--- src/rtl/lfsr_gen.sv ---
// rtl/lfsr_gen.sv - Fibonacci LFSR with seed load and all-zero lockup recovery (optional LFSR_PERIOD_FLAG_EN adds wrap_o)
module lfsr_gen #(
    parameter int              WIDTH = 4,
    parameter logic [WIDTH-1:0] TAPS  = 4'b1100,
    parameter logic [WIDTH-1:0] SEED  = 4'b1110
) (
    input  logic             clk,
    input  logic             reset,
    input  logic             en,
    input  logic             load,
    input  logic [WIDTH-1:0] seed_i,
    output logic [WIDTH-1:0] lfsr_o,
    output logic             lockup_o
`ifdef LFSR_PERIOD_FLAG_EN
    ,
    output logic             wrap_o
`endif
);

    logic [WIDTH-1:0] state;
    logic             fb;
    logic [WIDTH-1:0] shifted;
    logic             is_zero;

    assign fb      = ^(state & TAPS);
    assign shifted = {state[WIDTH-2:0], fb};
    assign is_zero = (state == '0);
    assign lfsr_o  = state;

    always_ff @(posedge clk or negedge reset) begin
        if (!reset) begin
            state    <= SEED;
            lockup_o <= 1'b0;
        end else begin
            lockup_o <= 1'b0;
            if (load) begin
                state <= seed_i;
            end else if (en && is_zero) begin
                // All-zero is a fixed point of the XOR feedback; reseed to escape it
                state    <= SEED;
                lockup_o <= 1'b1;
            end else if (en) begin
                state <= shifted;
            end
        end
    end

`ifdef LFSR_PERIOD_FLAG_EN
    logic [WIDTH-1:0] ref_state;
    logic [WIDTH-1:0] step_cnt;

    // ref_state tracks the last seeded value so wrap_o marks one full period from it
    always_ff @(posedge clk or negedge reset) begin
        if (!reset) begin
            ref_state <= SEED;
            step_cnt  <= '0;
            wrap_o    <= 1'b0;
        end else begin
            wrap_o <= 1'b0;
            if (load) begin
                ref_state <= seed_i;
                step_cnt  <= '0;
            end else if (en && is_zero) begin
                ref_state <= SEED;
                step_cnt  <= '0;
            end else if (en) begin
                if (shifted == ref_state) begin
                    wrap_o   <= 1'b1;
                    step_cnt <= '0;
                end else begin
                    step_cnt <= step_cnt + {{(WIDTH-1){1'b0}}, 1'b1};
                end
            end
        end
    end
`endif

endmodule

--- config.mk ---
export PLATFORM = ihp-sg13g2
export DESIGN_NAME = lfsr_gen
export DESIGN_NICKNAME = d
export VERILOG_FILES = /design/src/rtl/lfsr_gen.sv
export SDC_FILE = /design/constraint.sdc
export NUM_CORES = 1
export LEC_CHECK = 0
export BUFFER_PORTS_ARGS = -buffer_cell sg13g2_buf_2
export CAP_MARGIN = 20
export CORE_AREA = 25 25 88 91
export DETAILED_ROUTE_END_ITERATION = 6
export DIE_AREA = 0 0 113 116
export PLACE_DENSITY_LB_ADDON = 0.3
export SLEW_MARGIN = 25
export SYNTH_ARGS = -nofsm -noshare
export SYNTH_HDL_FRONTEND = slang
export SYNTH_SLANG_ARGS = --single-unit
--- constraint.sdc ---
create_clock -name clk -period 0.8 [get_ports clk]
set_input_delay 0.16 -clock clk [delete_from_list [all_inputs] [get_ports clk]]
set_output_delay 0.16 -clock clk [all_outputs]
set_load 0.005 [all_outputs]
== Yosys cells after proc, flatten, opt, wreduce, memory -nomap -nowiden ==
Index checks and enable logic that the tools add are counted.
Storage, ports and cells
  register bits after elaboration: 5
  input port bits: 8
  output and inout port bits: 5
  word-level logic and storage cells: 11
Operators by class
  mux-type cells: 5
  reduce and logical (&&, ||, !) cells: 4
Operators with widths (count)
  4-bit 2-to-1 mux: 3
  4-bit logical NOT: 1
  4-bit XOR reduction: 1
  3-bit nonzero test: 1
  1-bit 2-to-1 mux: 2
  1-bit logical AND: 1

== Depth between registers and ports, before layout ==
Gate-level depths: netlist (run 1).
  word-level depth: 4
  mapped depth: 3
  gate-level depth less buffers: 3

== Least setup slack after synthesis (run 1) ==
OpenSTA, ideal clock, no wires.
  path type: register to register
  start: register state[3], in the netlist lfsr_o[3]
  end: register state[0], in the netlist lfsr_o[0]
  library setup time: 0.122 ns
  arrival: 0.491 ns
  required time: 0.678 ns
  slack: 0.187 ns
  stages on the path, launching flop included: 4
  buffers on the path: 0
  clock period less this slack: 0.613 ns
  cell sequence: dfrbpq_1 > xnor2_1 > a21oi_1 > mux2_1
On the way
  cells in the longest elaborated chain, start to end: 4
  elaborated cells on any way between the ends: 7
  classes of those cells: mux: 3; reduce/logical: 4
Ends and longest elaborated chain
  start: declaration: line 20  | logic [WIDTH-1:0] state;
  start signal: assignment: line 37  | state <= seed_i;
  start signal: assignment: line 43  | state <= shifted;
  4-bit XOR reduction or 4-bit logical NOT (tied branches): line 25, 27
  4-bit 2-to-1 mux or 1-bit logical AND (tied branches): line 42, 38
  4-bit 2-to-1 mux: line 38  | end else if (en && is_zero) begin
  4-bit 2-to-1 mux: line 36  | if (load) begin
Several ways; a longest one is shown, not always the timed one. The select of a mux whose other input is x is not followed.
A chain may end at the register's enable or synchronous reset.

== Worst setup path in the final report (run 1) ==
  start: register state[2], in the netlist lfsr_o[2]
  end: output port lfsr_o[2]
RTL lines
  end: declaration: line 12  | output logic [WIDTH-1:0] lfsr_o,
No word-level cell between the ends.

==> results of run 1 <==
kinds of logic after synthesis:
logic type	after synthesis	synth area share (%)
buffers and inverters	4	4.82
DFF	5	54.2
and+or+nand+nor	8	18.5
muxes	1	4.02
AOI/OAI and AO/OA	7	15.2
xor gates and xnor gates	1	3.21
layer usage:
| metal | GRT usage (%) | up-vias | routed length [um] |
|---|---|---|---|
| Metal4 | 0 | 0 | 0 |
| Metal3 | 2.63 | 0 | 614 |
| Metal2 | 3.52 | 100 | 639 |
| Metal5 | 0 | - | 0 |
| Metal1 | - | 129 | - |
worst max-delay path: stages (launching register included):
cell      delay, ns
dfrbpq_1       0.24
inv_1          0.07
buf_2          0.09
worst max path at each step:
stage / from / endpoint / slack, ns / depth (start not counted)
after floorplan: lfsr_o[3] / lfsr_o[0] / 0.19 / 3
after global placement: lfsr_o[3] / lfsr_o[0] / 0.13 / 3
after detailed placement: lfsr_o[3] / lfsr_o[0] / 0.13 / 3
after CTS: lfsr_o[2] / lfsr_o[2] / 0.09 / 2
after global routing: lfsr_o[3] / lfsr_o[3] / 0.05 / 2
final: lfsr_o[2] / lfsr_o[2] / 0.1 / 2
layout by cell type, fill, tap and decap left out:
| cell type | Yosys | routed |
|---|---|---|
| nor4_1 | 1 | 1 |
| a21oi_1 | 4 | 4 |
| nand3b_1 | 3 | 3 |
| nor2_1 | 1 | 1 |
| inv_1 | 4 | 5 |
| a22oi_1 | 3 | 3 |
| dfrbpq_1 | 5 | 5 |
| buf_2 | 0 | 15 |
| mux2_1 | 1 | 1 |
| nand3_1 | 3 | 3 |
| xnor2_1 | 1 | 1 |
metrics by stage:
stage	worst slack [ns]	power, uW
2_1_floorplan	0.187	416
3_3_place_gp	0.128	467
3_5_place_dp	0.130	464
4_1_cts	0.0943	611
5_1_grt	0.0481	637
6_report	0.0987	606
report_power, final:
| group | total, uW | internal (uW) | switching (uW) |
|---|---|---|---|
| combinational | 80.2 | 45.1 | 35.1 |
| sequential | 378 | 359 | 19.1 |
| clock | 148 | 77.4 | 70.3 |
| total | 606 | 482 | 124 |
registers in the layout, summed over array words and instances, names as in the netlist:
name	cells
lockup_o	1
lfsr_o	4
final cells by class:
type	count	area (sq um)	area share [%]
Sequential cell	5	245	41.3
Multi-Input combinational cell	17	185	31.2
Timing Repair Buffer	12	109	18.3
Clock buffer	3	27.2	4.59
Inverter	4	21.8	3.67
Clock inverter	1	5.44	0.917
==> metrics.md, run 1 <==
| Metric | Value |
|---|---|
| Syn nets | `34` |
| Remaining global-route overflow | `0` |
| Vias | `229` |
| Fin crit share | `87.7%` |
| Post-synthesis sequential area ratio | `a little over half` |
| Reg2reg start | `lfsr_o[3]` |
| Worst hold slack | `about 0.15 ns` |
| Critical path class | `reg2out` |
| Hold path endpoint | `lfsr_o[3]` |
| CP Launch Type | `flop` |
| Count of final setup violators | `0` |
| Initial Util | `11.3%` |
| Layout cell share with drive strength beyond 1 | `35.7%` |
| Most area-hungry cell type in the Yosys netlist | `dfrbpq_1` |
| Setup Buffers After CTS | `0` |
| Tmin final | `0.701 ns` |
| Die X-Extent | `between 100 and 150 um` |
| Vias in the first global route | `between 200 and 300` |
| YS warnings | `1` |
| Layout Cells excl Fill | `42` |
| Core Area | `4010 sq um` |
| Total CTS buffers | `3` |
| Tap Count | `0` |
| Area after DPL | `561 sq um` |
| Largest net degree at the start of global routing | `9` |
| Fin util | `14.8%` |
| Number of synthesized register bits | `5` |
| Max cap viols | `0` |
| HPWL Detailed | `about 980 um` |
| Tightest Pin Transition | `0.125 ns` |
| H-tree depth | `1` |
| Die height | `116 um` |
| Cells after DPL | `38` |
| Synth area leaders | `dfrbpq_1 54%, nand3b_1 8.4%, a21oi_1 8.0%` |
| RSZ-0062 raised after global routing | `false` |
| Hold depth | `2` |
| Maximum vdd ir drop | `0.00448 V` |
| Power density over cell area | `around 1000 nW/um^2` |
| Clock slew at reported path FFs | `about 0.040 ns` |
| Initial antenna violation count | `0` |
| Worst reg2reg setup slack | `between 0.1 and 0.15 ns` |
| Post-synthesis cell count | `26` |
| Commonest cells in the netlist | `5 x dfrbpq_1, 4 x a21oi_1, 4 x inv_1` |
| GR Util All Layers | `1.52%` |
| CP Capture Type | `primary output` |
| Post-Syn Area per Cell | `about 17 sq um` |
| Post-Synthesis Cell Area | `452 sq um` |
| Antenna Nets Post-Route | `0` |
| Ant diodes | `0` |
| Max Freq | `1430 MHz` |
| I/O pin count | `13` |
| Hold Path Class | `in2reg` |
| Setup TNS | `0 ns` |
| Cts repair resizes | `0` |
| Worst EP arrival | `0.54 ns` |
| DR pass1 iterations | `2` |
| Synth top area share | `54.2%` |
| DR WL/cell | `a little under 30 um` |
| HP Start | `seed_i[3]` |
| Count of different cell masters after synthesis | `10` |
| Clock Latency Late Sink | `0.15 ns` |
| RR Endpoint | `lfsr_o[0]` |
| First-pass GRT wire length | `1920 um` |
| Filler Cell Count | `around 310` |
| Port bufs | `12` |
| Layout area overhead | `31.3%` |
| Die area | `13100 sq um` |
| DRC | `0` |
| CTS Buffer Depth | `2` |
| Final hold violations | `0` |
| CTS tree | `built` |
| DRT iter0 DRCs | `18` |
| Nets@finish | `51` |
| Main synth FF type | `dfrbpq_1` |
| GP Congestion | `0.495` |
| Core Rows | `17` |
| CP max FO | `6` |
| Final WL | `1250 um` |
| Slew margin rel. | `a little over nine tenths` |
| CTS root buffer | `buf_2` |
| Setup Skew | `roughly 0.0086 ns` |
| Cells on worst reg2reg path | `3` |
| Outcome | `finished clean` |
| Post-cts hold buffer count | `0` |
| Max-fanout violation count | `0` |
| CTS sink count | `5` |
| Pins Over Slew Limit | `0` |
| Via-per-instance ratio | `between 5 and 6` |
| Post-layout instance area | `593 sq um` |
| Worst path required time | `0.64 ns` |
| Static Leak | `0.213 uW` |
| Top-count cell post-synth | `dfrbpq_1` |
Power figures use the tool's default switching activity.
==> run 2, diff against run 1 <==
- GPL_TIMING_DRIVEN: unset -> 0
- PLACE_DENSITY_LB_ADDON: 0.3 -> 0.08
==> metrics.md, run 2 (synthesized netlist as in run 1, its figures left out) <==
| Metric | Value |
|---|---|
| Count of final setup violators | `0` |
| GP Congestion | `0.474` |
| Worst reg2reg setup slack | `0.11 ns` |
| Reg2reg start | `lfsr_o[3]` |
| Clock slew at reported path FFs | `approximately 0.040 ns` |
| Vias | `229` |
| Antenna Nets Post-Route | `0` |
| CTS tree | `built` |
| CP Capture Type | `primary output` |
| Final WL | `around 1200 um` |
| Final hold violations | `0` |
| Post-cts hold buffer count | `0` |
| Commonest non-fill, non-tap cell in the layout | `buf_2` |
| I/O pin count | `13` |
| Worst hold slack | `roughly 0.15 ns` |
| Tightest Pin Transition | `0.147 ns` |
| Crit path capture | `lfsr_o[2]` |
| Port bufs | `12` |
| CTS Buffer Depth | `2` |
| CTS root buffer | `buf_2` |
| Cts repair resizes | `0` |
| Tap Count | `0` |
| DR WL/cell | `29.7 um` |
| Static Leak | `0.212 uW` |
| Maximum vdd ir drop | `about 0.0032 V` |
| DR pass1 iterations | `2` |
| Slew margin rel. | `between 90% and 100%` |
| Layout cell share with drive strength beyond 1 | `35.7%` |
| Worst EP arrival | `around 0.54 ns` |
| Most frequent cells in the layout | `15 x buf_2, 5 x inv_1, 5 x dfrbpq_1` |
| Initial antenna violation count | `0` |
| First-pass GRT wire length | `1680 um` |
| Fin crit share | `87.2%` |
| Cells on worst reg2reg path | `2` |
| Largest net degree at the start of global routing | `9` |
| Cells after DPL | `38` |
| Die X-Extent | `between 100 and 150 um` |
| Core Area | `4010 sq um` |
| Outcome | `finished clean` |
| Setup Skew | `between 0.003 and 0.004 ns` |
| GR Util All Layers | `1.43%` |
| DRC | `0` |
| Remaining global-route overflow | `0` |
| Setup Buffers After CTS | `0` |
| Initial Util | `~11%` |
| Max-fanout violation count | `0` |
| Power density over cell area | `1020 nW/um^2` |
| Max Freq | `1430 MHz` |
| Clock Latency Late Sink | `0.15 ns` |
| Total power draw | `approximately 600 uW` |
| Hold Path Class | `in2reg` |
| Layout Cells excl Fill | `42` |
| CP Launch Type | `flop` |
| Via-per-instance ratio | `5.45` |
| RR Endpoint | `lockup_o` |
| Die area | `~13000 sq um` |
| Core Rows | `17` |
| Tmin final | `0.697 ns` |
| RSZ-0062 raised after global routing | `false` |
| Nets@finish | `51` |
| Pins Over Slew Limit | `0` |
| Ant diodes | `0` |
| Total CTS buffers | `3` |
| Largest register FFs | `4` |
| Critical Path Start | `lfsr_o[2]` |
| CP max FO | `6` |
| Filler Cell Count | `313` |
| Vias in the first global route | `about 240` |
| DRT iter0 DRCs | `14` |
| Die height | `116 um` |
| Layout area overhead | `31.3%` |
| H-tree depth | `1` |
| Max cap viols | `0` |
| Critical path class | `reg2out` |
| Setup TNS | `0 ns` |
| Worst path required time | `0.64 ns` |
| CTS sink count | `5` |
## run 2: cell counts in the layout (fill, tap and decap cells not counted)
No cell type changed its count.
## run 2: report_power, final
part | switching (uW) | internal (uW) | total [uW]
combinational | 34.5 | 45.1 | 79.7
clock | 70.8 | 77.5 | 148
sequential | 18.4 | 359 | 377
total | 124 | 482 | 606
## run 2: worst max-delay path: stages, from the launching register on
cell and delay, ns:
dfrbpq_1 0.24, inv_1 0.07, buf_2 0.08
## run 2: layer usage
| metal | vias to the layer above | track usage (%) | wire (um) |
|---|---|---|---|
| Metal2 | 97 | 2.95 | 649 |
| Metal1 | 130 | - | - |
| Metal3 | 2 | 2.77 | 597 |
| Metal5 | - | 0 | 0 |
| Metal4 | 0 | 0 | 2 |
## run 2: worst min path at each step
stage | start | to | slack, ns | cells past startpoint
6_report | seed_i[3] | lfsr_o[3] | 0.15 | 2
4_1_cts | seed_i[3] | lfsr_o[3] | 0.15 | 2
2_1_floorplan | load | lockup_o | 0.22 | 1
3_3_place_gp | seed_i[3] | lfsr_o[3] | 0.31 | 2
5_1_grt | seed_i[3] | lfsr_o[3] | 0.14 | 2
3_5_place_dp | seed_i[1] | lfsr_o[1] | 0.31 | 2
## run 2: stage by stage
step,util [%],worst slack (ns),area [sq um]
4_1_cts,14.8,0.0857,593
3_3_place_gp,14.0,0.115,561
3_5_place_dp,14.0,0.118,561
2_1_floorplan,-,0.187,452
6_report,14.8,0.103,593
5_1_grt,14.8,0.0390,593
## run 2: cell type report
type | count | area [sq um] | share of cell area (%)
sequential | 5 | 245 | 41.3
multi-input combinational | 17 | 185 | 31.2
timing repair buffer | 12 | 109 | 18.3
clock buffer | 3 | 27.2 | 4.59
inverter | 4 | 21.8 | 3.67
clock inverter | 1 | 5.44 | 0.917
==> run 3, diff against run 2 <==
- ABC_AREA: unset -> 1
==> metrics.md, run 3 <==
| Metric | Value |
|---|---|
| Cts repair resizes | `0` |
| Critical path class | `reg2out` |
| Core Area | `between 4000 and 5000 sq um` |
| CTS tree | `built` |
| Max-fanout violation count | `0` |
| Top-count cell post-synth | `nand2_1` |
| Most area-hungry cell type in the Yosys netlist | `dfrbpq_1` |
| Layout area overhead | `26.8%` |
| Tmin final | `0.675 ns` |
| H-tree depth | `1` |
| HPWL Detailed | `1110 um` |
| Outcome | `finished clean` |
| Max cap viols | `0` |
| CTS Buffer Depth | `2` |
| Hold Path Class | `in2reg` |
| Remaining global-route overflow | `0` |
| DR pass1 iterations | `3` |
| Setup Buffers After CTS | `0` |
| Worst EP arrival | `0.51 ns` |
| Port bufs | `12` |
| Syn nets | `48` |
| Most frequent cells in the layout | `16 x nand2_1, 15 x buf_2, 6 x inv_1` |
| CP max FO | `4` |
| Count of final setup violators | `0` |
| Clock slew at reported path FFs | `0.04 ns` |
| Metal3 routed WL | `668 um` |
| Layout cell share with drive strength beyond 1 | `a little over a third` |
| GP Congestion | `0.478` |
| GR Util All Layers | `1.48%` |
| Clock Latency Late Sink | `around 0.14 ns` |
| Metal2 WL | `586 um` |
| Initial Util | `13.2%` |
| Final WL | `1260 um` |
| DRT iter0 DRCs | `9` |
| Post-Syn Area per Cell | `roughly 13 sq um` |
| Final hold violations | `0` |
| Tightest Pin Transition | `0.173 ns` |
| YS warnings | `1` |
| Via-per-instance ratio | `4.91` |
| CTS root buffer | `buf_2` |
| Vias | `275` |
| Detail Route Metal4 WL | `0 um` |
| Final setup margin | `around 0.13 ns` |
| Die X-Extent | `113 um` |
| Main synth FF type | `dfrbpq_1` |
| Critical Path Start | `lfsr_o[2]` |
| Layout Cells excl Fill | `56` |
| Slew margin rel. | `93.1%` |
| Fin crit share | `between 80% and 90%` |
| Commonest non-fill, non-tap cell in the layout | `nand2_1` |
| Pins Over Slew Limit | `0` |
| CP Capture Type | `primary output` |
| Max Freq | `1480 MHz` |
| Synth area leaders | `dfrbpq_1 46%, nand2_1 22%, inv_1 5.2%` |
| HP Start | `seed_i[0]` |
| Worst path required time | `0.64 ns` |
| Maximum vdd ir drop | `0.00195 V` |
| Initial antenna violation count | `0` |
| RSZ-0062 raised after global routing | `false` |
| Reg2reg start | `lfsr_o[2]` |
| Core Rows | `17` |
| Tap Count | `0` |
| Setup TNS | `0 ns` |
| Count of different cell masters after synthesis | `12` |
| Antenna Nets Post-Route | `0` |
| Ant diodes | `0` |
| Die height | `116 um` |
| Total CTS buffers | `3` |
| DR WL/cell | `approximately 22 um` |
| CTS sink count | `5` |
| Setup WS pre-CTS | `0.110 ns` |
| Die area | `13100 sq um` |
| Post-synthesis cell count | `40` |
| Post-cts hold buffer count | `0` |
| Synth top area share | `between 40% and 50%` |
| Vias in the first global route | `332` |
| DRC | `0` |
| Number of synthesized register bits | `5` |
| Post-synthesis sequential area ratio | `a little under half` |
| Post-Synthesis Cell Area | `528 sq um` |
| I/O pin count | `13` |
| Power density over cell area | `around 890 nW/um^2` |
| Cells after DPL | `52` |
| Nets@finish | `65` |
| Largest net degree at the start of global routing | `9` |
| CP Launch Type | `flop` |
| Largest register FFs | `4` |
| Static Leak | `0.206 uW` |
| Setup Skew | `roughly 0.0013 ns` |
| First-pass GRT wire length | `1980 um` |
| Commonest cells in the netlist | `16 x nand2_1, 5 x dfrbpq_1, 5 x inv_1, 3 x nand2b_1` |
| Worst hold slack | `between 0.2 and 0.25 ns` |
-- run 3: cell families (layout without fill, tap and decap cells) --
kind of cell	count (synthesis)	count (layout)	synth area share, %
buffers and inverters	6	22	6.53
AO/OA/AOI/OAI	1	1	2.05
flip-flops	5	5	46.4
AND/OR/NAND/NOR	28	28	45.0
-- run 3: worst paths after layout --
kind	endpoint	depth (start not counted)	slack [ns]
setup / recovery	lfsr_o[2]	2	0.13
hold / removal	lfsr_o[0]	3	0.22
setup reg to reg	lfsr_o[2]	5	0.13
hold reg to reg	lfsr_o[1]	2	0.31
max in group asynchronous	lfsr_o[0]	1	0.54
min in group asynchronous	lfsr_o[2]	1	0.24
-- run 3: per-stage QoR --
step                      power [uW]  utilization (%)  instance area (sq um)
after floorplan                  414                -                    528
after global placement           466             15.9                    637
after detailed placement         463             15.9                    637
after CTS                        602             16.7                    670
after global routing             632             16.7                    670
final                            595             16.7                    670
-- run 3: per-layer routing --
metal   track usage, %  up-vias  share of wire (%)
Metal4               0        0                  0
Metal1               -      157                  -
Metal5               0        -                  0
Metal2            3.06      118                 47
Metal3            2.86        0                 53
-- run 3: final cells by class --
class	count	area [sq um]
clock buffer	3	27.2
clock inverter	1	5.44
fill	316	3340
inverter	6	34.5
multi-input combinational	29	249
sequential	5	245
timing repair buffer	12	109
-- run 3: where the power goes --
group / total [uW] / switching [uW] / internal [uW]
Combinational: 80.1 / 41.1 / 39.1
Clock: 139 / 61.3 / 77.2
Sequential: 376 / 14.2 / 362
-- run 3: critical path, cell delays in order, from the launching register on --
cell	delay [ns]
dfrbpq_1	0.23
inv_1	0.06
buf_2	0.08
